### src/rtl/console_rx.sv
`default_nettype none
// +--------------------------------------------------------------------------+
// | console_rx                                                               |
// | Oversampling 8N1 serial receiver feeding a first-word-fall-through FIFO. |
// | Revision: 1.0                                                            |
// +--------------------------------------------------------------------------+
module console_rx #(
    parameter int FREQUENCY  = 25000000,
    parameter int BAUD_RATE  = 115200,
    parameter int OVERSAMPLE = 16,
    parameter int DATA_BITS  = 8,
    parameter int FIFO_DEPTH = 16
) (
    input  logic                              clk,
    input  logic                              rst,
    input  logic                              rx,
    input  logic                              rd,
    output logic [DATA_BITS-1:0]              dout,
    output logic                              empty,
    output logic                              full,
    output logic [$clog2(FIFO_DEPTH+1)-1:0]   count,
    output logic                              frame_err,
    output logic                              overrun
);
    localparam int c_tick_div = FREQUENCY / (BAUD_RATE * OVERSAMPLE);
    localparam int c_tw       = (c_tick_div > 1) ? $clog2(c_tick_div) : 1;
    localparam int c_sw       = $clog2(OVERSAMPLE);
    localparam int c_bw       = (DATA_BITS > 1) ? $clog2(DATA_BITS) : 1;
    localparam int c_aw       = $clog2(FIFO_DEPTH);
    localparam int c_cw       = $clog2(FIFO_DEPTH + 1);

    generate
        if (c_tick_div < 1) begin : g_bad_tick_div
            $error("console_rx: FREQUENCY too low for BAUD_RATE*OVERSAMPLE");
        end
        if ((OVERSAMPLE < 4) || (OVERSAMPLE % 2 != 0)) begin : g_bad_oversample
            $error("console_rx: OVERSAMPLE must be even and >= 4");
        end
        if ((FIFO_DEPTH < 2) || ((FIFO_DEPTH & (FIFO_DEPTH - 1)) != 0)) begin : g_bad_depth
            $error("console_rx: FIFO_DEPTH must be a power of 2, >= 2");
        end
    endgenerate

    typedef enum logic [1:0] {
        S_IDLE  = 2'd0,
        S_START = 2'd1,
        S_DATA  = 2'd2,
        S_STOP  = 2'd3
    } state_t;

    state_t                 r_state, w_state_n;
    logic                   r_rx_meta, r_rx_s;
    logic [c_tw-1:0]        r_tick_cnt;
    logic                   w_tick;
    logic [c_sw-1:0]        r_sample_cnt, w_sample_n;
    logic [c_bw-1:0]        r_bit_cnt, w_bit_n;
    logic [DATA_BITS-1:0]   r_shreg, w_shreg_n;
    logic                   r_armed, w_armed_n;
    logic                   r_push_req, w_push_n;
    logic                   r_frame_err, w_ferr_n;

    logic [DATA_BITS-1:0]   r_mem [FIFO_DEPTH];
    logic [c_aw-1:0]        r_wr_ptr, r_rd_ptr;
    logic [c_cw-1:0]        r_count, w_count_n;
    logic                   r_empty, r_full, r_overrun;
    logic                   w_wr, w_rd, w_ovr;

    // Synchroniser resets to the idle level so reset never looks like a start bit.
    always_ff @(posedge clk) begin
        if (rst) begin
            r_rx_meta <= 1'b1;
            r_rx_s    <= 1'b1;
        end else begin
            r_rx_meta <= rx;
            r_rx_s    <= r_rx_meta;
        end
    end

    assign w_tick = (r_tick_cnt == c_tw'(c_tick_div - 1));

    always_ff @(posedge clk) begin
        if (rst)         r_tick_cnt <= '0;
        else if (w_tick) r_tick_cnt <= '0;
        else             r_tick_cnt <= r_tick_cnt + 1'b1;
    end

    always_ff @(posedge clk) begin
        if (rst) begin
            r_state      <= S_IDLE;
            r_sample_cnt <= '0;
            r_bit_cnt    <= '0;
            r_shreg      <= '0;
            r_armed      <= 1'b0;
            r_push_req   <= 1'b0;
            r_frame_err  <= 1'b0;
        end else begin
            r_state      <= w_state_n;
            r_sample_cnt <= w_sample_n;
            r_bit_cnt    <= w_bit_n;
            r_shreg      <= w_shreg_n;
            r_armed      <= w_armed_n;
            r_push_req   <= w_push_n;
            r_frame_err  <= w_ferr_n;
        end
    end

    always_comb begin
        w_state_n  = r_state;
        w_sample_n = r_sample_cnt;
        w_bit_n    = r_bit_cnt;
        w_shreg_n  = r_shreg;
        w_armed_n  = r_armed;
        w_push_n   = 1'b0;
        w_ferr_n   = 1'b0;
        if (w_tick) begin
            case (r_state)
                S_IDLE: begin
                    if (r_rx_s) begin
                        w_armed_n = 1'b1;
                    end else if (r_armed) begin
                        w_state_n  = S_START;
                        w_sample_n = '0;
                    end
                end
                S_START: begin
                    if (r_sample_cnt == c_sw'(OVERSAMPLE / 2 - 1)) begin
                        if (!r_rx_s) begin
                            w_state_n  = S_DATA;
                            w_sample_n = '0;
                            w_bit_n    = '0;
                        end else begin
                            w_state_n  = S_IDLE;
                        end
                    end else begin
                        w_sample_n = r_sample_cnt + 1'b1;
                    end
                end
                S_DATA: begin
                    if (r_sample_cnt == c_sw'(OVERSAMPLE - 1)) begin
                        w_sample_n = '0;
                        w_shreg_n  = {r_rx_s, r_shreg[DATA_BITS-1:1]};
                        if (r_bit_cnt == c_bw'(DATA_BITS - 1)) w_state_n = S_STOP;
                        else                                   w_bit_n   = r_bit_cnt + 1'b1;
                    end else begin
                        w_sample_n = r_sample_cnt + 1'b1;
                    end
                end
                S_STOP: begin
                    if (r_sample_cnt == c_sw'(OVERSAMPLE - 1)) begin
                        w_state_n  = S_IDLE;
                        w_sample_n = '0;
                        w_armed_n  = 1'b0;
                        w_push_n   = r_rx_s;
                        w_ferr_n   = !r_rx_s;
                    end else begin
                        w_sample_n = r_sample_cnt + 1'b1;
                    end
                end
                default: w_state_n = S_IDLE;
            endcase
        end
    end

    // A pop at full frees the slot the pending push needs, so no overrun then.
    assign w_rd  = rd & !r_empty;
    assign w_wr  = r_push_req & (!r_full | w_rd);
    assign w_ovr = r_push_req & r_full & !w_rd;

    always_comb begin
        w_count_n = r_count;
        if (w_wr && !w_rd)      w_count_n = r_count + 1'b1;
        else if (!w_wr && w_rd) w_count_n = r_count - 1'b1;
    end

    always_ff @(posedge clk) begin
        if (w_wr) r_mem[r_wr_ptr] <= r_shreg;
    end

    always_ff @(posedge clk) begin
        if (rst) begin
            r_wr_ptr  <= '0;
            r_rd_ptr  <= '0;
            r_count   <= '0;
            r_empty   <= 1'b1;
            r_full    <= 1'b0;
            r_overrun <= 1'b0;
        end else begin
            if (w_wr) r_wr_ptr <= r_wr_ptr + 1'b1;
            if (w_rd) r_rd_ptr <= r_rd_ptr + 1'b1;
            r_count   <= w_count_n;
            r_empty   <= (w_count_n == '0);
            r_full    <= (w_count_n == c_cw'(FIFO_DEPTH));
            r_overrun <= w_ovr;
        end
    end

    assign dout      = r_empty ? '0 : r_mem[r_rd_ptr];
    assign empty     = r_empty;
    assign full      = r_full;
    assign count     = r_count;
    assign frame_err = r_frame_err;
    assign overrun   = r_overrun;

endmodule
`default_nettype wire

### config.mk
export PLATFORM = asap7
export DESIGN_NAME = console_rx
export DESIGN_NICKNAME = d
export VERILOG_FILES = /design/src/rtl/console_rx.sv
export SDC_FILE = /design/constraint.sdc
export NUM_CORES = 1
export LEC_CHECK = 0
export CAP_MARGIN = 40
export CORE_UTILIZATION = 45
export CORNER = BC
export CTS_CLUSTER_DIAMETER = 30
export CTS_CLUSTER_SIZE = 16
export DETAILED_ROUTE_END_ITERATION = 8
export DONT_BUFFER_PORTS = 1
export MAX_ROUTING_LAYER = M5
export PLACE_DENSITY = 0.58
export SLEW_MARGIN = 20
export SYNTH_ARGS = -nofsm -noshare
export SYNTH_HDL_FRONTEND = slang
export SYNTH_SLANG_ARGS = --single-unit
export TNS_END_PERCENT = 10
### constraint.sdc
# times in ps, capacitances in fF
create_clock -name clk -period 304 [get_ports clk]
set_input_delay 15.2 -clock clk [delete_from_list [all_inputs] [get_ports clk]]
set_output_delay 15.2 -clock clk [all_outputs]
set_load 10 [all_outputs]
==> results of run 1 <==
## cells by family (layout without fill, tap and decap cells)
| kind of cell | Yosys count | in the layout | synth area share, % |
|---|---|---|---|
| xor gates and xnor gates | 10 | 10 | 1.305 |
| and+or+nand+nor | 349 | 349 | 25.92 |
| buffers and inverters | 175 | 168 | 8.260 |
| DFF | 174 | 174 | 41.30 |
| AOI/OAI and AO/OA | 254 | 254 | 23.21 |
## layout make-up
class / count / area (sq um)
Fill cell: 1383 / 137.2
Multi-Input combinational cell: 613 / 61.97
Inverter: 102 / 4.520
Tap cell: 120 / 3.499
Clock buffer: 24 / 4.578
Sequential cell: 174 / 50.77
Timing Repair Buffer: 34 / 3.281
Clock inverter: 8 / 1.021
## power by group
| part | internal, mW | total, mW | switching, mW | leakage [nW] |
|---|---|---|---|---|
| Sequential | 0.893 | 0.921 | 0.0277 | 25.6 |
| Clock | 0.432 | 0.789 | 0.358 | 4.93 |
| Combinational | 0.184 | 0.430 | 0.246 | 62.4 |
## flip-flops by register name (all words and copies together), names as in the netlist, named ones only
| name | flops |
|---|---|
| r_state | 2 |
| frame_err | 1 |
| r_sample_cnt | 4 |
| r_rx_s | 1 |
| r_mem | 128 |
| r_shreg | 8 |
| r_armed | 1 |
| r_wr_ptr | 4 |
| r_rd_ptr | 4 |
| r_tick_cnt | 4 |
| full | 1 |
| overrun | 1 |
| r_bit_cnt | 3 |
| empty | 1 |
| r_rx_meta | 1 |
| r_push_req | 1 |
| count | 5 |
## layer usage
metal  routed length, microns  up-vias
M2                       1168     4487
M1                          -     3198
M7                          0        -
M3                       1261      313
M6                          0        0
M4                        148       13
M5                         16        0
## stage by stage
stage | setup slack, ps | hold slack [ps] | power (mW)
after floorplan | 85.43 | 19.75 | 1.321
after detailed placement | 66.10 | 10.87 | 1.375
after global placement | 70.02 | 11.06 | 1.375
after global routing | 2.064 | 0.3184 | 2.184
after CTS | 4.840 | 0.9001 | 2.146
final | 14.92 | 2.626 | 2.141
## layout by cell type, fill, tap and decap left out, drive strengths merged
master / instances
AO221: 1
OAI21: 6
XNOR2: 8
AO31: 1
INV: 109
OR2: 8
AO21: 14
OA211: 70
BUF: 58
AND3: 35
XOR2: 2
AND5: 7
AO32: 7
NOR3: 2
NOR2: 12
AOI221: 1
OR3: 49
OA21: 79
AND2: 66
NAND2: 143
DFFHQN: 174
CKINVDC: 1
AO22: 1
AND4: 13
OR4: 10
AOI21: 69
AOI211: 2
AO33: 3
OR5: 2
NAND3: 2
## worst max-delay path, cell delays in order, from the launching register on
cell and delay [ps]:
DFFHQNx3 53, BUFx4f 32, NAND2x1 15, OA211x2 31, OR3x1 21, OA21x2 13, AO32x1 23, BUFx6f 18
## worst paths after layout
kind	to	slack, ps	cells past startpoint
setup reg to reg	r_mem[15][0]	66	5
setup / recovery	dout[1]	15	7
hold / removal	r_push_req	3	5
hold reg to reg	r_rx_s	31	1
## timing repair
| action | 4_1_cts | 5_1_grt |
|---|---|---|
| resized for setup | 0 | 2 |
| hold buffers | 14 | 3 |
| endpoints found under the setup margin | 0 | 5 |
| hold endpoints to repair | 21 | 14 |
==> metrics.cfg, run 1 <==
[drt]
drt_pass1_iterations = 4
drt_iter0_drc = 219
wl_per_cell_microns = 2.414
route.detailed.drc = 0
ant_nets = 0
finalWirelength_microns = 2595
routed-via-count = 8011
detail_route.vias_per_cell = 7.452

[grt]
grt_use_m3_pct = 17.93
grt_pass1_wl_microns = 3895
pin_count_of_the_biggest_net_entering_global_routing = 43
global_route.overflow_total = 0
grt.total_usage_pct = 11.89
first_global_vias = 6871
highest_utilization_routing_layer_at_the_global_route_stage = M2
grt.m2_usage_pct = 23.38
globalRoutem4Util_pct = 1.944

[min_path]
hold_wc_path_type = in2reg
hold_path_origin = rst

[cts]
clock_pin_slew_of_the_registers_on_the_worst_case_setup_and_hold_paths_ps = 15
cts_tree = built
cts_setup_buffers = 0
max-clock-path-buffers = 2
cts_root_buffer = BUFx4
clock_latency_reported_for_the_late_side_of_the_worst_skew_pair_ps = 64
cts_buffers = 17
number_of_clock_sinks = 174
h_tree_levels = 4

[yosys]
postSynthRegisterBits = 174
synth_seq_area_share_pct = 41.30
synth.avg_cell_area_sq_um = 0.1277
synthesis.area_sq_um = 122.9
count_leader_synth = DFFHQNx1
syn_nets = 966
yosysWarnings = 1
synth_cells = 962
synth.area.top_cells = DFFHQNx1, NAND2x1, OA211x2, OA21x2, AOI21x1
yosys_most_used_dff = DFFHQNx1
netlist_top_cells_count = DFFHQNx1, NAND2x1, INVx1
post_synth_num_cell_types = 37
yosys.area.top_type_share_pct = 41.30
synth_largest_area_cell = DFFHQNx1
postSynth.asyncResetShare_pct = 0

[cells_and_area]
post-route-cell-area_sq_um = 129.6
layout-area-overhead-vs-synth_pct = 5.519
stdcell_count = 1075
final_net_count = 946
finish.utilization_pct = 48.58
drive_above_1_share_pct = 32.98
antenna-diode-count = 0

[floorplanning]
die_width_microns = 18.52
die_area_sq_um = 343.1
coreArea_sq_um = 266.8
fp.dieH_microns = 18.52
num_rows = 60
io_pins = 21
initial_standard_cell_utilization_of_the_core_pct = 46.04

[critical_path]
worstSetupStartpointType = register
timing.critical_path.fanout_max = 28
required_ps = 289
worst_ep_arrival_time_ps = 274
worst_setup_path_class = reg2out
endpoint_kind = primary output
reg2reg_from = r_wr_ptr[0]

[run]
timing.max_cap.violations = 0

[sta]
min_period_over_period_pct = 95.09
final-hold-violation-count = 0
setup_tns_ps = 0
slew_violations = 0
finalClockSkew_ps = 4.756
highest_clock_rate_mhz = 3459
max_slew.worst_pin.slew_ps = 162.3
timing.final.crit_period_ps = 289.1
setup_violations = 0
unrepaired_setup_endpoints_after_global_routing = no
rel_slew_slack_pct = 49.29

[power_and_ir_drop]
power_density_nw_per_um2 = 16510
total_leakage_power_nw = 92.93
vdd_drop_max_mv = 7.680

[placed_design]
finalWeightedCongestion = 0.6215
place.port_buffers = 0
placed_cells = 1025
place.detailed.hpwl_microns = 1741
placement.cell_area_sq_um = 122.5

[status]
run_status = complete, no violations

No activity file was read; power rests on OpenSTA's default activity.
==> inputs of run 2 (changes only) <==
--- a/config.mk
+++ b/config.mk
@@ -5,15 +5,15 @@
 export SDC_FILE = /design/constraint.sdc
 export NUM_CORES = 1
 export LEC_CHECK = 0
+export BUFFER_PORTS_ARGS = -buffer_cell BUFx4_ASAP7_75t_R
 export CAP_MARGIN = 40
 export CORE_UTILIZATION = 45
 export CORNER = BC
 export CTS_CLUSTER_DIAMETER = 30
 export CTS_CLUSTER_SIZE = 16
 export DETAILED_ROUTE_END_ITERATION = 8
-export DONT_BUFFER_PORTS = 1
 export MAX_ROUTING_LAYER = M5
-export PLACE_DENSITY = 0.58
+export PLACE_DENSITY = 0.59
 export SLEW_MARGIN = 20
 export SYNTH_ARGS = -nofsm -noshare
 export SYNTH_HDL_FRONTEND = slang
==> run 2 against run 1 <==
Compared with the run above:
- count of clock-buffer cells in the layout is the same
- largest power group unchanged
- register-to-register slack gained 4 ps
- utilization grew 0.48 points
- critical endpoint is now dout[4]
==> metrics.cfg, run 2 (synthesized netlist as in run 1, its figures left out) <==
[status]
run_status = complete, no violations

[grt]
grt_pass1_wl_microns = 3801
pin_count_of_the_biggest_net_entering_global_routing = 38
first_global_vias = 6971
grt.total_usage_pct = 11.45
global_route.overflow_total = 0

[sta]
setup_violations = 0
highest_clock_rate_mhz = 3397
setup_tns_ps = 0
slew_violations = 0
max_slew.worst_pin.slew_ps = 152.4
rel_slew_slack_pct = 52.36
unrepaired_setup_endpoints_after_global_routing = no
min_period_over_period_pct = 96.84
final-hold-violation-count = 0
timing.final.crit_period_ps = 294.4
finalClockSkew_ps = 4.263

[cells_and_area]
final_net_count = 956
max_flop_register = r_mem
finish.utilization_pct = 49.06
layout-area-overhead-vs-synth_pct = 6.551
largest_register_ffs = 128
drive_above_1_share_pct = 33.78
fillerInstances = 1348
layout_commonest_cell = DFFHQNx1
antenna-diode-count = 0
layout_common_cells = DFFHQNx1, NAND2x1, INVx1

[critical_path]
worst_ep_arrival_time_ps = 279
reg2reg_from = r_wr_ptr[0]
worst_setup_path_class = reg2out
endpoint_kind = primary output
timing.critical_path.fanout_max = 34
worstSetupStartpointType = register
required_ps = 289

[floorplanning]
coreArea_sq_um = 266.8
initial_standard_cell_utilization_of_the_core_pct = 46.04
die_area_sq_um = 343.1
fp.dieH_microns = 18.52
io_pins = 21
die_width_microns = 18.52
num_rows = 60

[drt]
route.detailed.drc = 0
finalWirelength_microns = 2453
wl_per_cell_microns = 2.261
routed-via-count = 7842
drt_pass1_iterations = 4
drt_iter0_drc = 187
detail_route.vias_per_cell = 7.228
dr_wl_m4_microns = 97
m3_length_microns = 1177
maxUsedRoutingLayer = M5
routedLengthm2_microns = 1158
ant_nets = 0

[cts]
clock_pin_slew_of_the_registers_on_the_worst_case_setup_and_hold_paths_ps = 16
cts_tree = built
cts_root_buffer = BUFx4
clock_latency_reported_for_the_late_side_of_the_worst_skew_pair_ps = 63
cts_buffers = 17
h_tree_levels = 4
max-clock-path-buffers = 2
number_of_clock_sinks = 174

[run]
timing.max_cap.violations = 0

[placed_design]
place.port_buffers = 20
finalWeightedCongestion = 0.6124
place.detailed.hpwl_microns = 1659

[power_and_ir_drop]
power_density_nw_per_um2 = 16820
post-layout-total-power_mw = 2.201
total_leakage_power_nw = 94.24
vdd_drop_max_mv = 6.068

[min_path]
hold_path_origin = rd
hold_wc_path_type = in2reg

[run 2: changes by cell type in the layout (fill, tap and decap cells not counted), sizes merged]
cell | before | now
BUF | 58 | 68
[run 2: routing by layer]
layer | up-vias | global-route usage [%]
M7 | - | -
M1 | 3218 | -
M3 | 220 | 17.07
M6 | 0 | -
M2 | 4388 | 22.64
M4 | 16 | 1.762
M5 | 0 | 1.408
[run 2: stage by stage]
stage	cells	cell area, sq um	setup slack [ps]	hold WS (ps)
floorplan	962	122.9	85.43	19.75
global placement	1040	123.9	60.82	31.68
detailed placement	1040	123.9	58.43	31.40
CTS	1082	130.6	3.224	3.014
global route	1085	130.9	2.514	3.376
finish	1085	130.9	9.607	5.707
[run 2: final timing paths]
path             endpoint  slack, ps  cells after the start
max               dout[4]         10                      5
min              register          6                      5
max reg2reg  r_mem[14][5]         70                      5
min reg2reg        r_rx_s         32                      1
[run 2: worst max-delay path, cell delays in order, from the launching register on]
cell	delay, ps
DFFHQNx3	60
BUFx6f	24
OA211x2	36
OR3x1	22
AO33x2	30
BUFx4	26
[run 2: power breakdown]
part           internal [mW]  switching (mW)
logic                  0.206           0.244
clock network          0.476           0.354
registers              0.893          0.0286
[run 2: area by class of cell]
cell class	count	area, sq um	share of cell area [%]
timing repair buffer	44	4.184	3.197
tap	120	3.499	2.673
multi-input combinational	613	61.97	47.34
clock inverter	8	0.9769	0.7463
clock buffer	24	4.972	3.798
sequential	174	50.77	38.78
inverter	102	4.534	3.464
[run 2: timing repair]
action                     4_1_cts  5_1_grt
gates resized for setup          2        2
hold buffers                     8        0
setup endpoints to repair        7        7
hold endpoints to repair        13        0
setup buffers                    2        3
==> inputs of run 3 (changes only) <==
--- a/config.mk
+++ b/config.mk
@@ -12,6 +12,7 @@
 export CTS_CLUSTER_DIAMETER = 30
 export CTS_CLUSTER_SIZE = 16
 export DETAILED_ROUTE_END_ITERATION = 8
+export GPL_TIMING_DRIVEN = 0
 export MAX_ROUTING_LAYER = M5
 export PLACE_DENSITY = 0.59
 export SLEW_MARGIN = 20
==> run 3 against run 2 <==
Compared with the run above:
- non-clock buffer count rose by 55
- sequential share of layout area fell by 1.3 points
- setup slack got worse by 1.1 ps
- clock power rose by 10%
- utilization rose by 1.7 points
- sequential power fell by 1%
==> metrics.cfg, run 3 (synthesized netlist as in run 1, its figures left out) <==
[status]
run_status = complete, no violations

[grt]
global_route.overflow_total = 0
first_global_vias = 7195
pin_count_of_the_biggest_net_entering_global_routing = 17
grt.total_usage_pct = 12.76
grt_pass1_wl_microns = 4143

[critical_path]
worstSetupStartpointType = register
worst_setup_path_class = reg2out
required_ps = 289
endpoint_kind = primary output
worst_ep_arrival_time_ps = 280
timing.critical_path.fanout_max = 10

[sta]
max_slew.worst_pin.slew_ps = 88.48
highest_clock_rate_mhz = 3384
timing.final.crit_period_ps = 295.5
setup_violations = 0
post-route-worst-setup-slack_ps = 8.509
finalClockSkew_ps = 4.209
slew_violations = 0
min_period_over_period_pct = 97.20
final-hold-violation-count = 0
rel_slew_slack_pct = 72.35
fin_hold_ws_ps = 6.891
unrepaired_setup_endpoints_after_global_routing = yes

[placed_design]
place.port_buffers = 19
detailedPlace.worstSlack_ps = 60.90
place.detailed.hpwl_microns = 2020
placed_cells = 1101
finalWeightedCongestion = 0.6736

[cts]
cts_root_buffer = BUFx4
cts_tree = built
number_of_clock_sinks = 174
clock_pin_slew_of_the_registers_on_the_worst_case_setup_and_hold_paths_ps = 15
clock_latency_reported_for_the_late_side_of_the_worst_skew_pair_ps = 64
max-clock-path-buffers = 2
cts_buffers = 17
h_tree_levels = 4
cts_setup_buffers = 0

[cells_and_area]
max_flop_register = r_mem
layout-area-overhead-vs-synth_pct = 10.23
layout_commonest_cell = DFFHQNx1
stdcell_count = 1140
finish.utilization_pct = 50.75
largest_register_ffs = 128
antenna-diode-count = 0
fillerInstances = 1397
final_net_count = 1011
drive_above_1_share_pct = 37.16
layout_common_cells = DFFHQNx1, NAND2x1, INVx1

[drt]
route.detailed.drc = 0
detail_route.vias_per_cell = 7.341
routed-via-count = 8369
drt_iter0_drc = 156
ant_nets = 0
finalWirelength_microns = 2766
wl_per_cell_microns = 2.426
drt_pass1_iterations = 4

[floorplanning]
io_pins = 21
initial_standard_cell_utilization_of_the_core_pct = 46.04
die_width_microns = 18.52
num_rows = 60
fp.dieH_microns = 18.52
die_area_sq_um = 343.1
coreArea_sq_um = 266.8

[power_and_ir_drop]
power_density_nw_per_um2 = 17030
total_leakage_power_nw = 99.96
vdd_drop_max_mv = 7.819
post-layout-total-power_mw = 2.306

[run]
timing.max_cap.violations = 0

[min_path]
hold_wc_path_type = in2reg

[run 3: metrics by stage]
| step | TNS (ps) | area (sq um) |
|---|---|---|
| 2_1_floorplan | 0 | 122.9 |
| 3_3_place_gp | 0 | 128.3 |
| 3_5_place_dp | 0 | 128.3 |
| 4_1_cts | 0 | 135.4 |
| 5_1_grt | -0.5727 | 135.4 |
| 6_report | 0 | 135.4 |
[run 3: what timing repair did]
item,in CTS,in global routing
endpoints found under the setup margin,8,8
endpoints found under the hold margin,15,0
cloned,0,0
hold buffers,7,0
gates resized for setup,5,3
[run 3: path summary, 6_finish.rpt]
path                                     from               to  depth (start not counted)  slack (ps)
worst max-delay path                 register          dout[6]                          7           9
worst min-delay path                      rst     r_bit_cnt[2]                          6           7
worst max register to register  r_tick_cnt[0]  r_sample_cnt[2]                          5          85
worst min register to register      r_rx_meta           r_rx_s                          1          32
[run 3: layer usage]
layer  track usage (%)  vias up  part of all wire (%)  routed length, microns
M1                   -     3328                     -                       -
M4               1.978       19                   5.5                     151
M2               24.55     4711                    45                    1234
M7                   -        -                     0                       0
M6                   -        0                     0                       0
M5               1.444        0                  0.98                      27
M3               19.68      311                    49                    1353
[run 3: final cells by class]
type / count / area (sq um) / share of cell area, %
multi-input combinational: 613 / 61.97 / 45.76
sequential: 174 / 50.74 / 37.47
clock buffer: 26 / 5.847 / 4.317
buffer: 73 / 5.788 / 4.274
inverter: 102 / 4.520 / 3.338
tap: 120 / 3.499 / 2.584
timing repair buffer: 26 / 2.449 / 1.809
clock inverter: 6 / 0.6124 / 0.4522
[run 3: worst max-delay path, stage by stage, from the launching register on]
cell and delay, ps:
DFFHQNx1 36, BUFx2 22, BUFx2 32, NAND2x1 9
OA211x2 29, OR3x1 24, AO33x2 32, BUFx4 26
[run 3: power breakdown]
part / internal [mW] / switching (mW) / total [mW]
combinational: 0.211 / 0.265 / 0.477
sequential: 0.892 / 0.0207 / 0.913
clock: 0.560 / 0.357 / 0.917
total: 1.66 / 0.643 / 2.31
